==> src/rtl/line_follow_pkg.sv <==
// Shared types for the line-following controller: FSM states, turn command codes and
// sensor classification.
package line_follow_pkg;

    typedef enum logic [3:0] {
        StIdle,
        StSettle,
        StFollow,
        StSteerL,
        StSteerR,
        StNode,
        StDecide,
        StTurnL,
        StTurnR,
        StLost,
        StHalt
    } state_e;

    typedef enum logic [2:0] {
        ClsCenter,
        ClsLeft,
        ClsRight,
        ClsNone,
        ClsNode
    } cls_e;

    localparam logic [2:0] DirLeft     = 3'd0;
    localparam logic [2:0] DirRight    = 3'd1;
    localparam logic [2:0] DirStraight = 3'd2;
    localparam logic [2:0] DirStop     = 3'd3;

endpackage

==> src/rtl/line_follow_ctrl_if.sv <==
// Turn-command handshake between the node planner (master) and the controller (slave).
interface line_follow_ctrl_if;
    logic [2:0] dir_cmd;
    logic       dir_valid;
    logic       dir_ready;

    modport master (output dir_cmd, output dir_valid, input dir_ready);
    modport slave  (input dir_cmd, input dir_valid, output dir_ready);
endinterface

==> src/rtl/line_sensor_classifier.sv <==
// Registers the packed reflectance samples and classifies them (1-cycle latency).
module line_sensor_classifier
    import line_follow_pkg::*;
#(
    parameter int unsigned NUM_SENSORS = 3,
    parameter int unsigned ADC_W       = 12,
    parameter int unsigned LINE_TH     = 250,
    parameter int unsigned NODE_TH     = 950
) (
    input  logic                         clock,
    input  logic                         reset,
    input  logic [NUM_SENSORS*ADC_W-1:0] adc_data,
    output cls_e                         cls
);

    localparam int unsigned Mid = NUM_SENSORS / 2;
    localparam logic [ADC_W-1:0] LineTh = ADC_W'(LINE_TH);
    localparam logic [ADC_W-1:0] NodeTh = ADC_W'(NODE_TH);

    logic [NUM_SENSORS*ADC_W-1:0] samples_q;
    logic node_seen, left_any, right_any, mid_bit;

    always_ff @(posedge clock) begin
        if (reset) samples_q <= '0;
        else       samples_q <= adc_data;
    end

    always_comb begin
        node_seen = 1'b0;
        left_any  = 1'b0;
        right_any = 1'b0;
        mid_bit   = 1'b0;
        for (int unsigned i = 0; i < NUM_SENSORS; i++) begin
            if (samples_q[i*ADC_W +: ADC_W] > NodeTh) node_seen = 1'b1;
            if (samples_q[i*ADC_W +: ADC_W] > LineTh) begin
                if (i < Mid)      left_any  = 1'b1;
                else if (i > Mid) right_any = 1'b1;
                else              mid_bit   = 1'b1;
            end
        end
    end

    // Line on both sides of centre is treated as centred.
    always_comb begin
        if (node_seen)                                cls = ClsNode;
        else if (left_any && !right_any)              cls = ClsLeft;
        else if (right_any && !left_any)              cls = ClsRight;
        else if (!mid_bit && !left_any && !right_any) cls = ClsNone;
        else                                          cls = ClsCenter;
    end

endmodule

==> src/rtl/line_follow_ctrl.sv <==
// Line-following controller: follows the line, stops at nodes for a planner command,
// recovers a lost line within a bounded spin and drives registered motor duties.
module line_follow_ctrl
    import line_follow_pkg::*;
#(
    parameter int unsigned NUM_SENSORS = 3,
    parameter int unsigned ADC_W       = 12,
    parameter int unsigned LINE_TH     = 250,
    parameter int unsigned NODE_TH     = 950,
    parameter int unsigned SETTLE_CYC  = 2000000,
    parameter int unsigned HOLDOFF_CYC = 100000,
    parameter int unsigned LOST_CYC    = 10000000,
    parameter int unsigned DUTY_W      = 4,
    parameter int unsigned DUTY_FAST   = 7,
    parameter int unsigned DUTY_SLOW   = 5,
    parameter int unsigned DUTY_TURN   = 6
) (
    input  logic                         clock,
    input  logic                         reset,
    input  logic                         enable,
    input  logic                         slow_mode,
    input  logic [NUM_SENSORS*ADC_W-1:0] adc_data,
    line_follow_ctrl_if.slave            dir_bus,
    output logic [DUTY_W-1:0]            mla,
    output logic [DUTY_W-1:0]            mlb,
    output logic [DUTY_W-1:0]            mra,
    output logic [DUTY_W-1:0]            mrb,
    output logic                         node_pulse,
    output logic [7:0]                   node_count,
    output logic                         fault,
    output logic                         halted
);

    localparam int unsigned CntMax = (LOST_CYC > SETTLE_CYC) ? LOST_CYC : SETTLE_CYC;
    localparam int unsigned CntW   = $clog2(CntMax + 1);
    localparam int unsigned HoldW  = $clog2(HOLDOFF_CYC + 1);
    localparam logic [CntW-1:0]   SettleLast = CntW'(SETTLE_CYC - 1);
    localparam logic [CntW-1:0]   LostLast   = CntW'(LOST_CYC - 1);
    localparam logic [CntW-1:0]   CntSat     = CntW'(CntMax);
    localparam logic [HoldW-1:0]  HoldMax    = HoldW'(HOLDOFF_CYC);
    localparam logic [DUTY_W-1:0] DutyFast   = DUTY_W'(DUTY_FAST);
    localparam logic [DUTY_W-1:0] DutySlow   = DUTY_W'(DUTY_SLOW);
    localparam logic [DUTY_W-1:0] DutyTurn   = DUTY_W'(DUTY_TURN);

    cls_e cls;

    line_sensor_classifier #(
        .NUM_SENSORS (NUM_SENSORS),
        .ADC_W       (ADC_W),
        .LINE_TH     (LINE_TH),
        .NODE_TH     (NODE_TH)
    ) u_classifier (
        .clock    (clock),
        .reset    (reset),
        .adc_data (adc_data),
        .cls      (cls)
    );

    state_e state_q, state_d, target_q, target_d, settle_tgt;
    logic [CntW-1:0]   cnt_q, cnt_d;
    logic [HoldW-1:0]  holdoff_q, holdoff_d;
    logic [7:0]        node_count_q;
    logic              fault_q, fault_d, enable_q, dir_ready_q;
    logic              settle_req, node_ok, node_entry;
    logic [DUTY_W-1:0] mla_d, mlb_d, mra_d, mrb_d;
    logic [DUTY_W-1:0] mla_q, mlb_q, mra_q, mrb_q;
    logic              node_pulse_q, halted_q;

    assign node_ok    = (cls == ClsNode) && (holdoff_q == HoldMax);
    assign node_entry = (state_d == StNode) && (state_q != StNode);

    always_comb begin
        state_d    = state_q;
        target_d   = target_q;
        fault_d    = fault_q;
        settle_req = 1'b0;
        settle_tgt = StFollow;
        unique case (state_q)
            StIdle:   if (enable) settle_req = 1'b1;
            StSettle: if (cnt_q == SettleLast) state_d = target_q;
            StFollow: begin
                if (node_ok) state_d = StNode;
                else if (cls == ClsLeft) begin
                    settle_req = 1'b1;
                    settle_tgt = StSteerL;
                end else if (cls == ClsRight) begin
                    settle_req = 1'b1;
                    settle_tgt = StSteerR;
                end else if (cls == ClsNone) state_d = StLost;
            end
            StSteerL, StSteerR: begin
                if (node_ok)                 state_d    = StNode;
                else if (cls == ClsCenter)   settle_req = 1'b1;
            end
            StNode: if (cls == ClsCenter || cls == ClsNone) state_d = StDecide;
            StDecide: begin
                if (dir_bus.dir_valid && dir_ready_q) begin
                    case (dir_bus.dir_cmd)
                        DirLeft:  state_d = StTurnL;
                        DirRight: state_d = StTurnR;
                        DirStop:  state_d = StHalt;
                        default:  state_d = StFollow;
                    endcase
                end
            end
            StTurnL, StTurnR: if (cnt_q >= SettleLast && cls == ClsCenter) settle_req = 1'b1;
            StLost: begin
                if (cls != ClsNone) settle_req = 1'b1;
                else if (cnt_q == LostLast) begin
                    state_d = StHalt;
                    fault_d = 1'b1;
                end
            end
            StHalt: begin
                if (enable && !enable_q) begin
                    state_d = StIdle;
                    fault_d = 1'b0;
                end
            end
            default: state_d = StIdle;
        endcase

        // Pause with motors off before a new motion, unless it is the motion already running.
        if (settle_req) begin
            if (settle_tgt == state_q) state_d = settle_tgt;
            else begin
                state_d  = StSettle;
                target_d = settle_tgt;
            end
        end

        if (!enable && state_q != StIdle && state_q != StHalt) state_d = StHalt;
    end

    always_comb begin
        cnt_d = cnt_q;
        if (state_d != state_q)  cnt_d = '0;
        else if (cnt_q != CntSat) cnt_d = cnt_q + CntW'(1);
        holdoff_d = holdoff_q;
        if (node_entry)              holdoff_d = '0;
        else if (holdoff_q != HoldMax) holdoff_d = holdoff_q + HoldW'(1);
    end

    // Duties follow the next state so a transition and its drive appear together.
    always_comb begin
        mla_d = '0;
        mlb_d = '0;
        mra_d = '0;
        mrb_d = '0;
        unique case (state_d)
            StFollow: begin
                mla_d = slow_mode ? DutySlow : DutyFast;
                mra_d = slow_mode ? DutySlow : DutyFast;
            end
            StSteerL, StTurnL, StLost: begin
                mlb_d = DutyTurn;
                mra_d = DutyTurn;
            end
            StSteerR, StTurnR: begin
                mla_d = DutyTurn;
                mrb_d = DutyTurn;
            end
            StNode: begin
                mla_d = DutyTurn;
                mra_d = DutyTurn;
            end
            default: ;
        endcase
    end

    always_ff @(posedge clock) begin
        if (reset) begin
            state_q      <= StIdle;
            target_q     <= StIdle;
            cnt_q        <= '0;
            holdoff_q    <= HoldMax;
            node_count_q <= '0;
            fault_q      <= 1'b0;
            enable_q     <= 1'b0;
            dir_ready_q  <= 1'b0;
            node_pulse_q <= 1'b0;
            halted_q     <= 1'b0;
            mla_q        <= '0;
            mlb_q        <= '0;
            mra_q        <= '0;
            mrb_q        <= '0;
        end else begin
            state_q      <= state_d;
            target_q     <= target_d;
            cnt_q        <= cnt_d;
            holdoff_q    <= holdoff_d;
            node_count_q <= node_entry ? node_count_q + 8'd1 : node_count_q;
            fault_q      <= fault_d;
            enable_q     <= enable;
            dir_ready_q  <= (state_d == StDecide);
            node_pulse_q <= node_entry;
            halted_q     <= (state_d == StHalt);
            mla_q        <= mla_d;
            mlb_q        <= mlb_d;
            mra_q        <= mra_d;
            mrb_q        <= mrb_d;
        end
    end

    assign dir_bus.dir_ready = dir_ready_q;
    assign mla               = mla_q;
    assign mlb               = mlb_q;
    assign mra               = mra_q;
    assign mrb               = mrb_q;
    assign node_pulse        = node_pulse_q;
    assign node_count        = node_count_q;
    assign fault             = fault_q;
    assign halted            = halted_q;

endmodule
==> src/flat_wrapper.sv <==
// flat-port wrapper written by rule: the top's interface ports become plain ports
module line_follow_ctrl_flat import line_follow_pkg::*;
#(
    parameter int unsigned NUM_SENSORS = 3,
    parameter int unsigned ADC_W       = 12,
    parameter int unsigned LINE_TH     = 250,
    parameter int unsigned NODE_TH     = 950,
    parameter int unsigned SETTLE_CYC  = 2000000,
    parameter int unsigned HOLDOFF_CYC = 100000,
    parameter int unsigned LOST_CYC    = 10000000,
    parameter int unsigned DUTY_W      = 4,
    parameter int unsigned DUTY_FAST   = 7,
    parameter int unsigned DUTY_SLOW   = 5,
    parameter int unsigned DUTY_TURN   = 6
)
  (clock, reset, enable, slow_mode, adc_data, mla, mlb, mra, mrb, node_pulse, node_count, fault, halted, dir_bus_dir_cmd, dir_bus_dir_valid, dir_bus_dir_ready);
  line_follow_ctrl_if dir_bus_i ();
  input  logic clock;
  input  logic reset;
  input  logic enable;
  input  logic slow_mode;
  input  logic [NUM_SENSORS*ADC_W-1:0] adc_data;
  output logic [DUTY_W-1:0] mla;
  output logic [DUTY_W-1:0] mlb;
  output logic [DUTY_W-1:0] mra;
  output logic [DUTY_W-1:0] mrb;
  output logic node_pulse;
  output logic [7:0] node_count;
  output logic fault;
  output logic halted;
  input wire logic [$bits(dir_bus_i.dir_cmd)-1:0] dir_bus_dir_cmd;
  input wire logic [$bits(dir_bus_i.dir_valid)-1:0] dir_bus_dir_valid;
  output wire logic [$bits(dir_bus_i.dir_ready)-1:0] dir_bus_dir_ready;
  assign dir_bus_i.dir_cmd = dir_bus_dir_cmd;
  assign dir_bus_i.dir_valid = dir_bus_dir_valid;
  assign dir_bus_dir_ready = dir_bus_i.dir_ready;
  line_follow_ctrl #(.NUM_SENSORS(NUM_SENSORS), .ADC_W(ADC_W), .LINE_TH(LINE_TH), .NODE_TH(NODE_TH), .SETTLE_CYC(SETTLE_CYC), .HOLDOFF_CYC(HOLDOFF_CYC), .LOST_CYC(LOST_CYC), .DUTY_W(DUTY_W), .DUTY_FAST(DUTY_FAST), .DUTY_SLOW(DUTY_SLOW), .DUTY_TURN(DUTY_TURN)) u_core (.clock(clock), .reset(reset), .enable(enable), .slow_mode(slow_mode), .adc_data(adc_data), .dir_bus(dir_bus_i), .mla(mla), .mlb(mlb), .mra(mra), .mrb(mrb), .node_pulse(node_pulse), .node_count(node_count), .fault(fault), .halted(halted));
endmodule
==> config.mk <==
export PLATFORM = asap7
export DESIGN_NAME = line_follow_ctrl_flat
export DESIGN_NICKNAME = d
export VERILOG_FILES = /design/src/rtl/line_follow_pkg.sv /design/src/rtl/line_follow_ctrl_if.sv /design/src/rtl/line_sensor_classifier.sv /design/src/rtl/line_follow_ctrl.sv /design/src/flat_wrapper.sv
export SDC_FILE = /design/constraint.sdc
export NUM_CORES = 1
export LEC_CHECK = 0
export ABC_AREA = 1
export ABC_CLOCK_PERIOD_IN_PS = 730
export BUFFER_PORTS_ARGS = -buffer_cell BUFx2_ASAP7_75t_R
export CAP_MARGIN = 25
export CORE_MARGIN = 1.2
export CORE_UTILIZATION = 45
export CORNER = WC
export CTS_CLUSTER_DIAMETER = 50
export DETAILED_ROUTE_END_ITERATION = 8
export PLACE_DENSITY = 0.68
export SETUP_SLACK_MARGIN = 50.0
export SLEW_MARGIN = 20
export SYNTH_ARGS = -nofsm -noshare
export SYNTH_HDL_FRONTEND = slang
export SYNTH_HIERARCHICAL = 1
export SYNTH_MINIMUM_KEEP_SIZE = 0
export SYNTH_SLANG_ARGS = --single-unit
==> constraint.sdc <==
# times in ps, capacitances in fF
create_clock -name clock -period 730 [get_ports clock]
set_clock_uncertainty 5 [all_clocks]
set_input_delay 146 -clock clock [delete_from_list [all_inputs] [get_ports clock]]
set_output_delay 146 -clock clock [all_outputs]
set_load 1 [all_outputs]
# Yosys cells after proc, flatten, opt, wreduce, memory -nomap -nowiden
# Cells that the tools add are included.
word_totals:
  regBits: 114
  elab_cells: 149
op_classes:
  magnitude_cmp: 7
  n_mux: 50
  reduce_logical: 34
  addsub: 3
  n_eq_ne: 38
  bitwise_logic: 1
op_table:
  columns: ["operator", "n"]
  rows:
  - ["$mux W4", 17]
  - ["$gt A12 B10 Y1 const B", 3]
  - ["$gt A12 B8 Y1 const B", 3]
  - ["$mux W17", 2]
  - ["$eq A4 B3 Y1 const B", 8]
  - ["$pmux W4 S8", 1]
  - ["$add A24 B1 Y24 const B", 1]
  - ["$eq A24 B21 Y1 const B", 1]
  - ["$eq A24 B24 Y1 const B", 1]
  - ["$eq A4 B4 Y1 const B", 6]
  - ["$ge A24 B21 Y1 const B", 1]
  - ["$ne A24 B24 Y1 const B", 1]
  - ["$add A17 B1 Y17 const B", 1]
  - ["$eq A17 B17 Y1 const B", 1]
  - ["$mux W1", 17]
  - ["$ne A17 B17 Y1 const B", 1]
  - ["$eq A4 B2 Y1 const B", 4]
  - ["$pmux W4 S2", 2]
  - ["$mux W3", 4]
  - ["$pmux W4 S3", 1]
  - ["$logic_and A1 B1 Y1", 11]
  - ["$reduce_or A2 Y1", 5]
  - ["$eq A3 B2 Y1 const B", 3]
  - ["$reduce_or A3 Y1", 3]
  - ["24 further kinds", 35]

# Longest topological paths before layout
# Gate-level depths: netlist of the first run.
logic_depth:
  ltp_word: 21
  mapped_depth: 22

# Hierarchy
# Netlist of the first run, hierarchy kept.
by_module_without_submodules:
  columns: ["module", "seq_area_each_um2", "instances", "area_per_inst_um2", "cells_per_inst"]
  rows:
  - ["line_follow_ctrl", 20.120, 1, 69.532, 570]
  - ["line_sensor_classifier", 10.498, 1, 24.261, 196]

# Worst setup path before layout of the first run
# No wires, ideal clock.
synth_timing:
  path_kind: "reg-to-reg"
  start: "register u_core.u_classifier.samples_q[30]"
  end: "register u_core.node_pulse_q (netlist: u_core/node_pulse)"
  setup_slack_ps: -33.5
  required_ps: 696.4
  setup_time_ps: 28.6
  n_path_buf: 2
  t_arrival_ps: 729.9
  path_stages_with_launch: 21
  period_less_slack_ps: 763.5
  path_cell_list: "DFFHQNx1 -> INVx3 -> NOR2x2 -> NAND2x2 -> NOR2x2 -> AND2x4 -> AOI21x1 -> OR2x2 -> BUFx2 -> INVx1 -> NAND3x2 -> INVx2 -> NAND3x1 -> OAI21x1 -> NAND2x1 -> NOR3x1 -> AOI21x1 -> NAND3x2 -> NOR2x2 -> BUFx12f -> AND2x2"
synth_between:
  word_cells_on_any_way: 47
  classes_between: "order compare: 2; eq/ne: 7; mux: 29; reduce/logical: 9"
synth_rtl:
  columns: ["element", "line", "source"]
  rows:
  - ["from (decl)", "line_sensor_classifier.sv:20", "logic [NUM_SENSORS*ADC_W-1:0] samples_q;"]
  - ["from (signal assigned)", "line_sensor_classifier.sv:25", "else samples_q <= adc_data;"]
  - ["$gt A12 B10 Y1 (*)", "line_sensor_classifier.sv:34", "if (samples_q[i*ADC_W +: ADC_W] > NodeTh) node_seen = 1'b1;"]
  - ["$mux W1 (*)", "line_sensor_classifier.sv:34", null]
  - ["named net u_core.u_classifier.node_seen", "line_sensor_classifier.sv:21", "logic node_seen, left_any, right_any, mid_bit;"]
  - ["$mux W3 (*)", "line_sensor_classifier.sv:45", "if (node_seen) cls = ClsNode;"]
  - ["named net u_core.cls[2]", "line_follow_ctrl.sv:45", "cls_e cls;"]
  - ["$eq A3 B2 Y1", "line_follow_ctrl.sv:86", "end else if (cls == ClsRight) begin"]
  - ["$mux W3", "line_follow_ctrl.sv:86", null]
  - ["$mux W4", "line_follow_ctrl.sv:83", "else if (cls == ClsLeft) begin"]
  - ["$mux W4", "line_follow_ctrl.sv:82", "if (node_ok) state_d = StNode;"]
  - ["$mux W4", "line_follow_ctrl.sv:78", "unique case (state_q)"]
  - ["$eq A4 B4 Y1", "line_follow_ctrl.sv:125", "if (settle_tgt == state_q) state_d = settle_tgt;"]
  - ["$mux W4", "line_follow_ctrl.sv:125", null]
  - ["$mux W4 (*)", "line_follow_ctrl.sv:124", "if (settle_req) begin"]
  - ["$mux W4 (*)", "line_follow_ctrl.sv:132", "if (!enable && state_q != StIdle && state_q != StHalt) state_d = StHalt;"]
  - ["$eq A4 B3 Y1 (*)", "line_follow_ctrl.sv:70", "assign node_entry = (state_d == StNode) && (state_q != StNode);"]
  - ["$logic_and A1 B1 Y1 (*)", "line_follow_ctrl.sv:70", null]
  - ["to (signal assigned)", "line_follow_ctrl.sv:196", "node_pulse_q <= node_entry;"]
  - ["to (decl)", "line_follow_ctrl.sv:67", "logic node_pulse_q, halted_q;"]
# Mark *: on every way through the listed nets, which the timed path passes. The rest lies on a longest branch.
# A chain may end at the register's enable or synchronous reset.

# Final worst setup path of the first run
layout_timing:
  start: "register u_core.u_classifier.samples_q[9]"
  end: "register u_core.cnt_q[3]"
layout_between:
  word_cells_on_any_way: 50
  classes_between: "order compare: 2; eq/ne: 7; mux: 31; reduce/logical: 10"
layout_rtl:
  columns: ["element", "line", "source"]
  rows:
  - ["$gt A12 B10 Y1 (*)", "line_sensor_classifier.sv:34", null]
  - ["$mux W1 (*) (3 in a row)", "line_sensor_classifier.sv:34", null]
  - ["$mux W3 (*)", "line_sensor_classifier.sv:45", null]
  - ["named net u_core.cls[2]", "line_follow_ctrl.sv:45", null]
  - ["$eq A3 B2 Y1", "line_follow_ctrl.sv:86", null]
  - ["$mux W3", "line_follow_ctrl.sv:86", null]
  - ["$mux W4", "line_follow_ctrl.sv:83", null]
  - ["$mux W4", "line_follow_ctrl.sv:82", null]
  - ["$mux W4", "line_follow_ctrl.sv:78", null]
  - ["$eq A4 B4 Y1", "line_follow_ctrl.sv:125", null]
  - ["$mux W4", "line_follow_ctrl.sv:125", null]
  - ["$mux W4 (*)", "line_follow_ctrl.sv:124", null]
  - ["$mux W4 (*)", "line_follow_ctrl.sv:132", null]
  - ["$ne A4 B4 Y1 (*)", "line_follow_ctrl.sv:137", "if (state_d != state_q) cnt_d = '0;"]
  - ["$reduce_or A2 Y1 (no source line) (*)", null, null]
  - ["to (signal assigned)", "line_follow_ctrl.sv:190", "cnt_q <= cnt_d;"]
  - ["to (decl)", "line_follow_ctrl.sv:60", "logic [CntW-1:0] cnt_q, cnt_d;"]
# Marked as above.

==> results of run 1 <==
[worst min-delay path, cell delays in order]
cell and delay [ps]:
BUFx2 23, INVx1 11, NOR2x1 11
[cells in the final DEF (no fill, tap or decap), drive strengths merged]
master   synthesis  routed
XOR2            24      24
AND3            14      14
NOR3            18      18
OR2              5       5
AND4             2       2
AOI21           31      31
NAND3           22      22
OAI21           43      43
XNOR2           10      10
OR4              3       3
OR5              1       1
OA21            10      10
CKINVDC          0       2
AND2            31      31
AND5             1       1
NAND2           93      93
INV            137     140
NOR2           169     169
OA211            2       2
TIELO            1       6
AO21             9       9
OR3              9       9
DFFHQN         105     105
BUF             26     110
[how the worst max path moves through the flow]
stage	slack [ps]	startpoint	depth (start not counted)	to
final	12	u_core/u_classifier/samples_q[9]	21	u_core/cnt_q[3]
after global routing	-29	u_core/u_classifier/samples_q[30]	19	u_core/holdoff_q[1]
after CTS	5	u_core/u_classifier/samples_q[18]	21	u_core/cnt_q[7]
after detailed placement	2	u_core/u_classifier/samples_q[18]	20	u_core/cnt_q[23]
after global placement	4	u_core/u_classifier/samples_q[18]	20	u_core/cnt_q[19]
after floorplan	0.3	u_core/u_classifier/samples_q[18]	21	u_core/node_pulse
[layer usage]
layer,global-route usage (%),up-vias,part of all wire [%]
M1,-,2481,-
M2,15.3,2858,45
M5,1.77,0,2.6
M7,0,-,0
M6,0,0,0
M4,2.61,44,7.4
M3,11.8,169,45
[stage by stage]
step	instance area, um2	setup TNS (ps)	hold WS (ps)	setup WS [ps]
after detailed placement	101	0	96.8	1.61
final	106	0	54.5	11.6
after global placement	101	0	95.9	3.79
after CTS	105	0	51.0	5.09
after global routing	106	-1298	44.5	-28.7
after floorplan	94.3	0	92.0	0.255
[power by group through the flow]
stage / clock (uW) / sequential [uW] / combinational [uW]
after floorplan: 0 / 163 / 126
after global placement: 0 / 167 / 144
after detailed placement: 0 / 167 / 144
after CTS: 86.3 / 161 / 154
after global routing: 90.0 / 162 / 166
final: 84.1 / 161 / 158
[what timing repair did]
item | CTS | global route
cloned | 1 | 1
resized for setup | 17 | 10
setup buffers | 8 | 1
pin swaps | 4 | 6
endpoints found under the setup margin | 60 | 61
[cell families (layout without fill, tap and decap cells)]
| group | after synthesis | in the layout |
|---|---|---|
| other | 1 | 6 |
| AOI/OAI and AO/OA | 95 | 95 |
| and+or+nand+nor | 368 | 368 |
| DFF | 105 | 105 |
| xor gates and xnor gates | 34 | 34 |
| buffers and inverters | 163 | 252 |
[cell type report]
| type | instances | area [um2] |
|---|---|---|
| clock buffer | 11 | 1.43 |
| inverter | 137 | 6.34 |
| timing repair buffer | 99 | 8.06 |
| multi-input combinational | 497 | 54.9 |
| clock inverter | 5 | 0.977 |
| sequential | 105 | 30.6 |
| tie | 6 | 0.262 |
| tap | 104 | 3.03 |
| fill | 1080 | 96.0 |
[state kept, by name (all words and copies together) (netlist names), 3 cells and up]
register                       cells
u_core/u_classifier/samples_q     36
u_core/cnt_q                      24
u_core/holdoff_q                  17
u_core/node_count                  8
u_core/state_q                     4
u_core/mla                         3
u_core/mra                         3
u_core/target_q                    3
==> impl_results.md, run 1 <==
* Status: finished, final reports clean
* Synth Flop Type: DFFHQNx1
* Worst reg-to-reg setup slack at 12 ps
* Clk buf depth at 2
* Worst Hold Path Cells at 3
* First DRT Iteration DRCs at 42
* RR Startpoint: u_core/u_classifier/samples_q[9]
* Gpl congestion at 0.573
* Simple-gate share of the synthesized area at 40.6%
* Arr. time, crit path at 792 ps
* Antenna Cells at 0
* Adder-cell area share of the yosys netlist at 0%
* TritonCTS clock tree: done
* Final setup viols at 0
* Worst-Margin Slew at 181 ps
* Dpl hpwl at 1130 um
* Syn Area/Cell at 0.122 um2
* CP Capture Type: flop
* Buffer and inverter count on the worst path at 5
* DRT Wirelength at 1420 um
* Hold_sp: adc_data[4]
* RSZ-0062 raised after global routing: true
* Placed Instances at 937
* GRT overflow at 0
* Count leader, synth: NOR2x1
* Yosys warning count at 34
* Flop pwr share at 39.9%
* Maximum clock frequency at 1390 MHz
* Final min period at 718 ps
* Commonest cells in the netlist: NOR2x1, INVx1, DFFHQNx1
* P_sw at 151 uW
* Die W at 16.8 um
* Nets at 899
* Hold WC Path Type: in -> reg
* Largest delay share family, worst path: simple AND/OR/NAND/NOR gates
* Sw Ratio at 37.6%
* Ratio of final minimum period to clock period at 98.4%
* Synth unique cells at 36
* CORE AREA at 202 um2
* Reg2reg end: u_core/cnt_q[3]
* Register area share after synthesis at 32.6%
* Share of the synthesized area in the top cell type at 32.6%
* Cells after Synth at 766
* #FFs+latches synth at 105
* Headroom to the max-slew limit at 43.4%
* Wl on M2 at 636 um
* Root Buffer: BUFx4
* Chip height at 16.8 um
* Clock sink count at 105
* Max Cap Viol at 0
* Clk pwr share at 20.9%
* Worst setup path category: reg -> reg
* Slowest cell delay on critical path at 100 ps
* Top cells by area, synth: DFFHQNx1, NOR2x1, NAND2x1
* Power density cells at 3810 nW/um2
* Post-synthesis xor/xnor area fraction at 5.81%
* Area delta synth->final at 12.6%
* Internal Dissipation at 250 uW
* Vias/cell at 5.76
* First-pass detailed-route iteration total at 5
* Detail Route Antenna Nets at 0
* Largest net degree at the start of global routing at 29
* H-tree Lvls at 3
* Final Util at 52.4%
* Total power at 402 uW
* Max-slew violations at 0
* Final hold violations at 0
* Initial Util at 46.5%
* Slowest-stage cell, CP: DFFHQNx1
* Clock-pin transition on the worst setup and hold timing paths at 52 ps
* CTS buffer count at 9
* Hold worst-path end: u_core/u_classifier/samples_q[4]
* Total GRT Usage at 6.44%
* Comb power frac at 39.2%
* Startpoint types: flop
* # rows at 52
* DR WL/cell at 1.47 um
* Worst Path Max Fanout at 10
* Cell area after synthesis at 93.8 um2
* Vias in the first global route at 5,314
* WL M4 at 105 um
* Total vias in the final route at 5,552
* Cell depth of the worst flop-to-flop path at 21
* Worst VDD drop at 1800 uV
* Worst endpoint required time at 803 ps
* First-pass GRT wire length at 2400 um
* Fin cells at 964
* DRC at 0
* Number of I/O port buffers at 65
* M3 wire length at 642 um
* CTS Hold Buffers Added at 0
* Lkg Pwr at 1.31 uW
* Fraction of layout cells with a size suffix above 1 at 29.9%
* Worst-skew pair later-pin latency at 103 ps
* CP cell instances: NOR2x2 -> NAND2x2 -> INVx2 -> NAND3x1 -> OAI21x1 -> NAND2x2 -> OR2x2 -> INVx4 -> NAND3x2 -> INVx3 -> AOI21x1 -> NAND3x1 -> BUFx2 -> AOI21x1 -> NAND3x1 -> OAI21x1 -> NAND2x1 -> AOI21x1 -> NAND3x2 -> BUFx6f -> NOR2x1
* Compound-Gate Fraction of Synth Area at 11.4%
* Die area at 283 um2
* Largest family of logic cells by synthesized area: simple AND/OR/NAND/NOR gates
* Asr flop ratio synth at 0%
* Largest area contributor in the netlist: DFFHQNx1
* I/O Pins at 72
No activity file was read; power rests on OpenSTA's default activity.
==> inputs of run 2 (changes only) <==
SYNTH_HIERARCHICAL = default   (was 1)
SYNTH_MINIMUM_KEEP_SIZE = default   (was 0)
==> impl_results.md, run 2 <==
* Status: finished, final reports clean
* Largest regs: u_core.u_classifier.samples_q: 36 flops, u_core.cnt_q: 24 flops, u_core.holdoff_q: 17 flops
* Wl on M2 at 636 um
* Root Buffer: BUFx4
* Ratio of final minimum period to clock period at 90.6%
* Gpl congestion at 0.545
* Detail Route Antenna Nets at 0
* Worst endpoint required time at 801 ps
* Startpoint types: flop
* # rows at 51
* Max-slew violations at 0
* Asr flop ratio synth at 0%
* Clk pwr share at 15.9%
* Total vias in the final route at 5,296
* Hold WC Path Type: in -> reg
* Biggest register: u_core.u_classifier.samples_q
* Register area at 30.6 um2
* First-pass GRT wire length at 2390 um
* Multi-input gate area at 53.0 um2
* Worst VDD drop at 2630 uV
* Die area at 274 um2
* WHS at 68.7 ps
* Chip height at 16.6 um
* TritonCTS clock tree: done
* Area delta synth->final at 9.29%
* Setup TNS at 0 ps
* Worst Path Max Fanout at 13
* Total power at 443 uW
* Cell area after synthesis at 90.3 um2
* M3 wire length at 701 um
* Synth unique cells at 32
* Clock sink count at 105
* Largest area contributor in the netlist: DFFHQNx1
* Setup WS post-layout at 68.8 ps
* Arr. time, crit path at 732 ps
* Yosys warning count at 1
* Final min period at 661 ps
* Antenna Cells at 0
* Slowest-stage cell, CP: DFFHQNx1
* Dpl hpwl at 1160 um
* I/O Pins at 72
* DRC at 0
* WL M4 at 77 um
* Fraction of layout cells with a size suffix above 1 at 33.3%
* Max Cap Viol at 0
* Worst-Margin Slew at 212 ps
* Worst setup path category: reg -> reg
* Die W at 16.6 um
* Fillcell total at 965
* Vias in the first global route at 5,205
* Flop pwr share at 35.7%
* DRT Wirelength at 1470 um
* Clock-pin transition on the worst setup and hold timing paths at 43 ps
* Syn Area/Cell at 0.132 um2
* Commonest non-fill, non-tap cells in the layout: DFFHQNx1, INVx1, BUFx2
* GRT overflow at 0
* Commonest cells in the netlist: DFFHQNx1, INVx1, NOR2x1
* Number of I/O port buffers at 65
* CP cell instances: NOR2x1 -> AND2x2 -> NAND3x1 -> NOR3x1 -> AOI21x1 -> OAI21x1 -> NAND2x1 -> NOR2x1 -> NAND2x1 -> NOR2x2 -> NAND2x2 -> AND3x2
* Synth Flop Type: DFFHQNx1
* Worst-skew pair later-pin latency at 97 ps
* Headroom to the max-slew limit at 33.8%
* #FFs+latches synth at 105
* Nets at 795
* First-pass detailed-route iteration total at 4
* First DRT Iteration DRCs at 98
* Maximum clock frequency at 1510 MHz
* Initial Util at 46.5%
* Final hold violations at 0
* Vias/cell at 6.17
* Final setup viols at 0
* Slowest cell delay on critical path at 108 ps
* Sw Ratio at 44.1%
* Most common cell after layout, fill and taps aside: DFFHQNx1
* Top cells by area, synth: DFFHQNx1, NOR2x1, XOR2x2
* Pre-CTS setup slack at 52.8 ps
* CORE AREA at 194 um2
* Flip-flop count of the largest register after layout at 36
* CP Capture Type: flop
* Clk buf depth at 2
* Cells after Synth at 682
* Internal Dissipation at 247 uW
* Comb power frac at 48.5%
* Power density cells at 4500 nW/um2
* Share of the synthesized area in the top cell type at 33.9%
* CTS Hold Buffers Added at 0
* Largest net degree at the start of global routing at 37
* CTS buffer count at 9
* Lkg Pwr at 1.17 uW
* P_sw at 196 uW
* DR WL/cell at 1.71 um
* RSZ-0062 raised after global routing: true
* Count leader, synth: DFFHQNx1
* Total GRT Usage at 6.56%
* Register area share after synthesis at 33.9%
* H-tree Lvls at 3
[run 2: final timing paths]
path	start	end	slack [ps]	cells past startpoint
max	u_core.cnt_q[0]	u_core.holdoff_q[0]	69	12
max reg2reg	u_core.cnt_q[0]	u_core.holdoff_q[0]	69	12
min reg2reg	u_core.target_q[1]	u_core.target_q[1]	91	1
min	adc_data[14]	u_core.u_classifier.samples_q[14]	69	2
[run 2: metal layers]
metal	GRT usage, %	vias up	part of all wire [%]
M1	-	2253	-
M2	14.9	2816	43
M3	12.9	182	48
M4	2.02	45	5.2
M5	2.17	0	3.5
M6	0	0	0
M7	0	-	0
[run 2: stage by stage]
| stage | util, % | cell area, um2 | cells |
|---|---|---|---|
| CTS | 50.5 | 98.0 | 854 |
| finish | 50.8 | 98.7 | 858 |
| global placement | 49.7 | 96.4 | 838 |
| detailed placement | 49.7 | 96.4 | 838 |
| floorplan | - | 90.5 | 687 |
| global route | 50.8 | 98.7 | 858 |
[run 2: cells by family (layout without fill, tap and decap cells)]
group / count (synthesis) / in the layout / synth area share [%]
flip-flops: 105 / 105 / 33.9
AND/OR/NAND/NOR: 330 / 332 / 40.8
buffers and inverters: 120 / 187 / 7.64
AO/OA/AOI/OAI: 86 / 86 / 10.5
XOR/XNOR: 40 / 40 / 7.11
other: 1 / 6 / 0.0484
[run 2: layout make-up]
cell class	instances	share of cell area, %
flip-flops and latches	105	31.0
clock buffers	15	1.55
multi-input cells	458	53.7
clock inverters	1	0.103
tie cells	6	0.266
inverters	93	4.15
well taps	102	3.01
repair buffers	78	6.15
[run 2: worst max-delay path: cells and delay by family (launching register included)]
kind / cells / cell delay (ps)
simple gates: 10 / 472
compound gates: 2 / 51
flops: 1 / 108
[run 2: timing repair]
item | CTS | global route
endpoints found under the setup margin | 2 | 53
gates cloned | 0 | 2
gates resized for setup | 0 | 11
pin swaps | 0 | 1
setup buffers | 0 | 2
[run 2: power by group through the flow]
stage | registers (uW) | logic, uW | clock network [uW]
2_1_floorplan | 163 | 203 | 0
3_3_place_gp | 164 | 208 | 0
3_5_place_dp | 164 | 209 | 0
4_1_cts | 158 | 210 | 72.2
5_1_grt | 159 | 226 | 75.8
6_report | 158 | 215 | 70.3
==> inputs of run 3 (changes only) <==
BUFFER_PORTS_ARGS = -buffer_cell BUFx4_ASAP7_75t_R   (was -buffer_cell BUFx2_ASAP7_75t_R)
RECOVER_POWER = 25   (was default)
SYNTH_HIERARCHICAL = 1   (was default)
SYNTH_MINIMUM_KEEP_SIZE = 0   (was default)
==> impl_results.md, run 3 (synthesis gave the netlist of run 1 again) <==
* Dpl hpwl at 1230 um
* Nets at 902
* Power density cells at 3730 nW/um2
* Worst-Margin Slew at 217 ps
* Largest delay share family, worst path: simple AND/OR/NAND/NOR gates
* Max-slew violations at 0
* Ratio of final minimum period to clock period at 101%
* Headroom to the max-slew limit at 32.1%
* Arr. time, crit path at 832 ps
* Clk buf depth at 2
* Worst Path Max Fanout at 8
* CORE AREA at 202 um2
* Number of I/O port buffers at 65
* Fraction of layout cells with a size suffix above 1 at 31.1%
* Final setup viols at 25
* Setup WS post-layout at -9.33 ps
* Final instance area at 108 um2
* Area delta synth->final at 15.2%
* Failing checks: negative setup slack
* Commonest non-fill, non-tap cells in the layout: NOR2x1, INVx1, DFFHQNx1
* Total GRT Usage at 6.68%
* First-pass GRT wire length at 2510 um
* Worst-skew pair later-pin latency at 101 ps
* First DRT Iteration DRCs at 37
* I/O Pins at 72
* Clock sink count at 105
* Total vias in the final route at 5,701
* Slowest cell delay on critical path at 100 ps
* Worst setup path category: reg -> reg
* Biggest register: u_core/u_classifier/samples_q
* Slowest-stage cell, CP: DFFHQNx1
* Vias in the first global route at 5,740
* Vias/cell at 5.90
* Largest net degree at the start of global routing at 31
* Maximum clock frequency at 1350 MHz
* Worst reg-to-reg setup slack at -9 ps
* Initial Util at 46.5%
* Clock-pin transition on the worst setup and hold timing paths at 51 ps
* Antenna Cells at 0
* Worst VDD drop at 1340 uV
* Die W at 16.8 um
* Die area at 283 um2
* Status: finished with violations
* Most common cell after layout, fill and taps aside: NOR2x1
* CTS buffer count at 9
* # rows at 52
* DRC at 0
* Max Cap Viol at 0
* Buffer and inverter count on the worst path at 5
* Flip-flop count of the largest register after layout at 36
* TritonCTS clock tree: done
* Largest regs: u_core/u_classifier/samples_q: 36 flops, u_core/cnt_q: 24 flops, u_core/holdoff_q: 17 flops
* GRT overflow at 0
* Startpoint types: flop
* CP cell instances: INVx3 -> NOR2x2 -> NAND2x2 -> NOR2x2 -> AND2x4 -> AOI21x1 -> OR2x2 -> INVx4 -> NAND3x2 -> INVx3 -> NAND3x1 -> OAI21x1 -> BUFx2 -> NAND3x1 -> OAI21x1 -> NAND2x1 -> AOI21x1 -> NAND3x2 -> BUFx6f -> NOR2x1
* Lkg Pwr at 1.37 uW
* Hold WC Path Type: in -> reg
* Final min period at 739 ps
* Detail Route Antenna Nets at 0
* CTS Hold Buffers Added at 0
* Chip height at 16.8 um
* Gpl congestion at 0.574
* Placed inst area at 103 um2
* CP Capture Type: flop
* Final hold violations at 0
* DR WL/cell at 1.53 um
* Worst endpoint required time at 822 ps
* Root Buffer: BUFx4
* DRT Wirelength at 1480 um
* RSZ-0062 raised after global routing: true
* Final Util at 53.6%
* First-pass detailed-route iteration total at 4
* H-tree Lvls at 3
-- run 3: cell count changes in the layout (fill, tap and decap cells not counted), moves of 23 or more --
cell / change
BUFx2: -58
AND2x2: -43
OAI21x1: +23
INVx1: +31
BUFx4: +64
NOR2x1: +75
-- run 3: layer usage --
layer  wire length [um]  track usage [%]  share of wire [%]  vias up
M1                    -                -                  -     2486
M2                  580             14.2                 39     3004
M3                  769             14.2                 52      166
M7                    0                0                  0        -
M4                   96             2.29                6.5       45
M5                   34             1.66                2.3        0
M6                    0                0                  0        0
-- run 3: final cells by class --
cell class                      instances  area (um2)
Clock buffer                           11        1.24
Clock inverter                          5        1.18
Fill cell                            1037        93.6
Inverter                              137        6.37
Multi-Input combinational cell        497        55.3
Sequential cell                       105        30.6
Tap cell                              104        3.03
Tie cell                                6       0.262
Timing Repair Buffer                  102        10.1
-- run 3: final timing paths --
kind                                      endpoint  depth (start not counted)                               from
setup / recovery                   u_core/cnt_q[2]                         20  u_core/u_classifier/samples_q[30]
hold / removal    u_core/u_classifier/samples_q[5]                          3                        adc_data[5]
setup reg to reg                   u_core/cnt_q[2]                         20  u_core/u_classifier/samples_q[30]
hold reg to reg                u_core/holdoff_q[0]                          2                u_core/holdoff_q[0]
-- run 3: report_power, final --
group          total [uW]  switching [uW]  leakage [uW]  internal [uW]
Combinational         165            92.6          1.06           71.2
Sequential            161            10.6         0.284            150
Clock                77.9            49.1        0.0324           28.8
-- run 3: stage by stage --
stage               total power [uW]  cells  TNS (ps)  worst slack [ps]  hold WS, ps
finish                           404    967      -130             -9.33         69.7
global route                     418    967     -1468             -35.7         60.1
CTS                              402    964     -67.0             -4.85         64.8
detailed placement               316    933     -7.36             -1.85         97.6
global placement                 315    933         0              9.61         95.1
floorplan                        289    771         0             0.255         92.0
-- run 3: what timing repair did --
item	CTS	global route
pin swaps	17	8
setup buffers	13	3
gates resized for setup	19	10
endpoints found under the hold margin	0	0
cloned	2	0
endpoints found under the setup margin	60	64
-- run 3: worst reg2reg max path, stage delays in order (launching register included) --
cell,delay (ps)
DFFHQNx1,100
INVx3,20
NOR2x2,18
NAND2x2,22
NOR2x2,20
AND2x4,31
AOI21x1,51
OR2x2,60
INVx4,16
NAND3x2,44
INVx3,28
NAND3x1,26
OAI21x1,26
BUFx2,43
NAND3x1,29
OAI21x1,24
NAND2x1,28
AOI21x1,33
NAND3x2,46
BUFx6f,46
NOR2x1,21
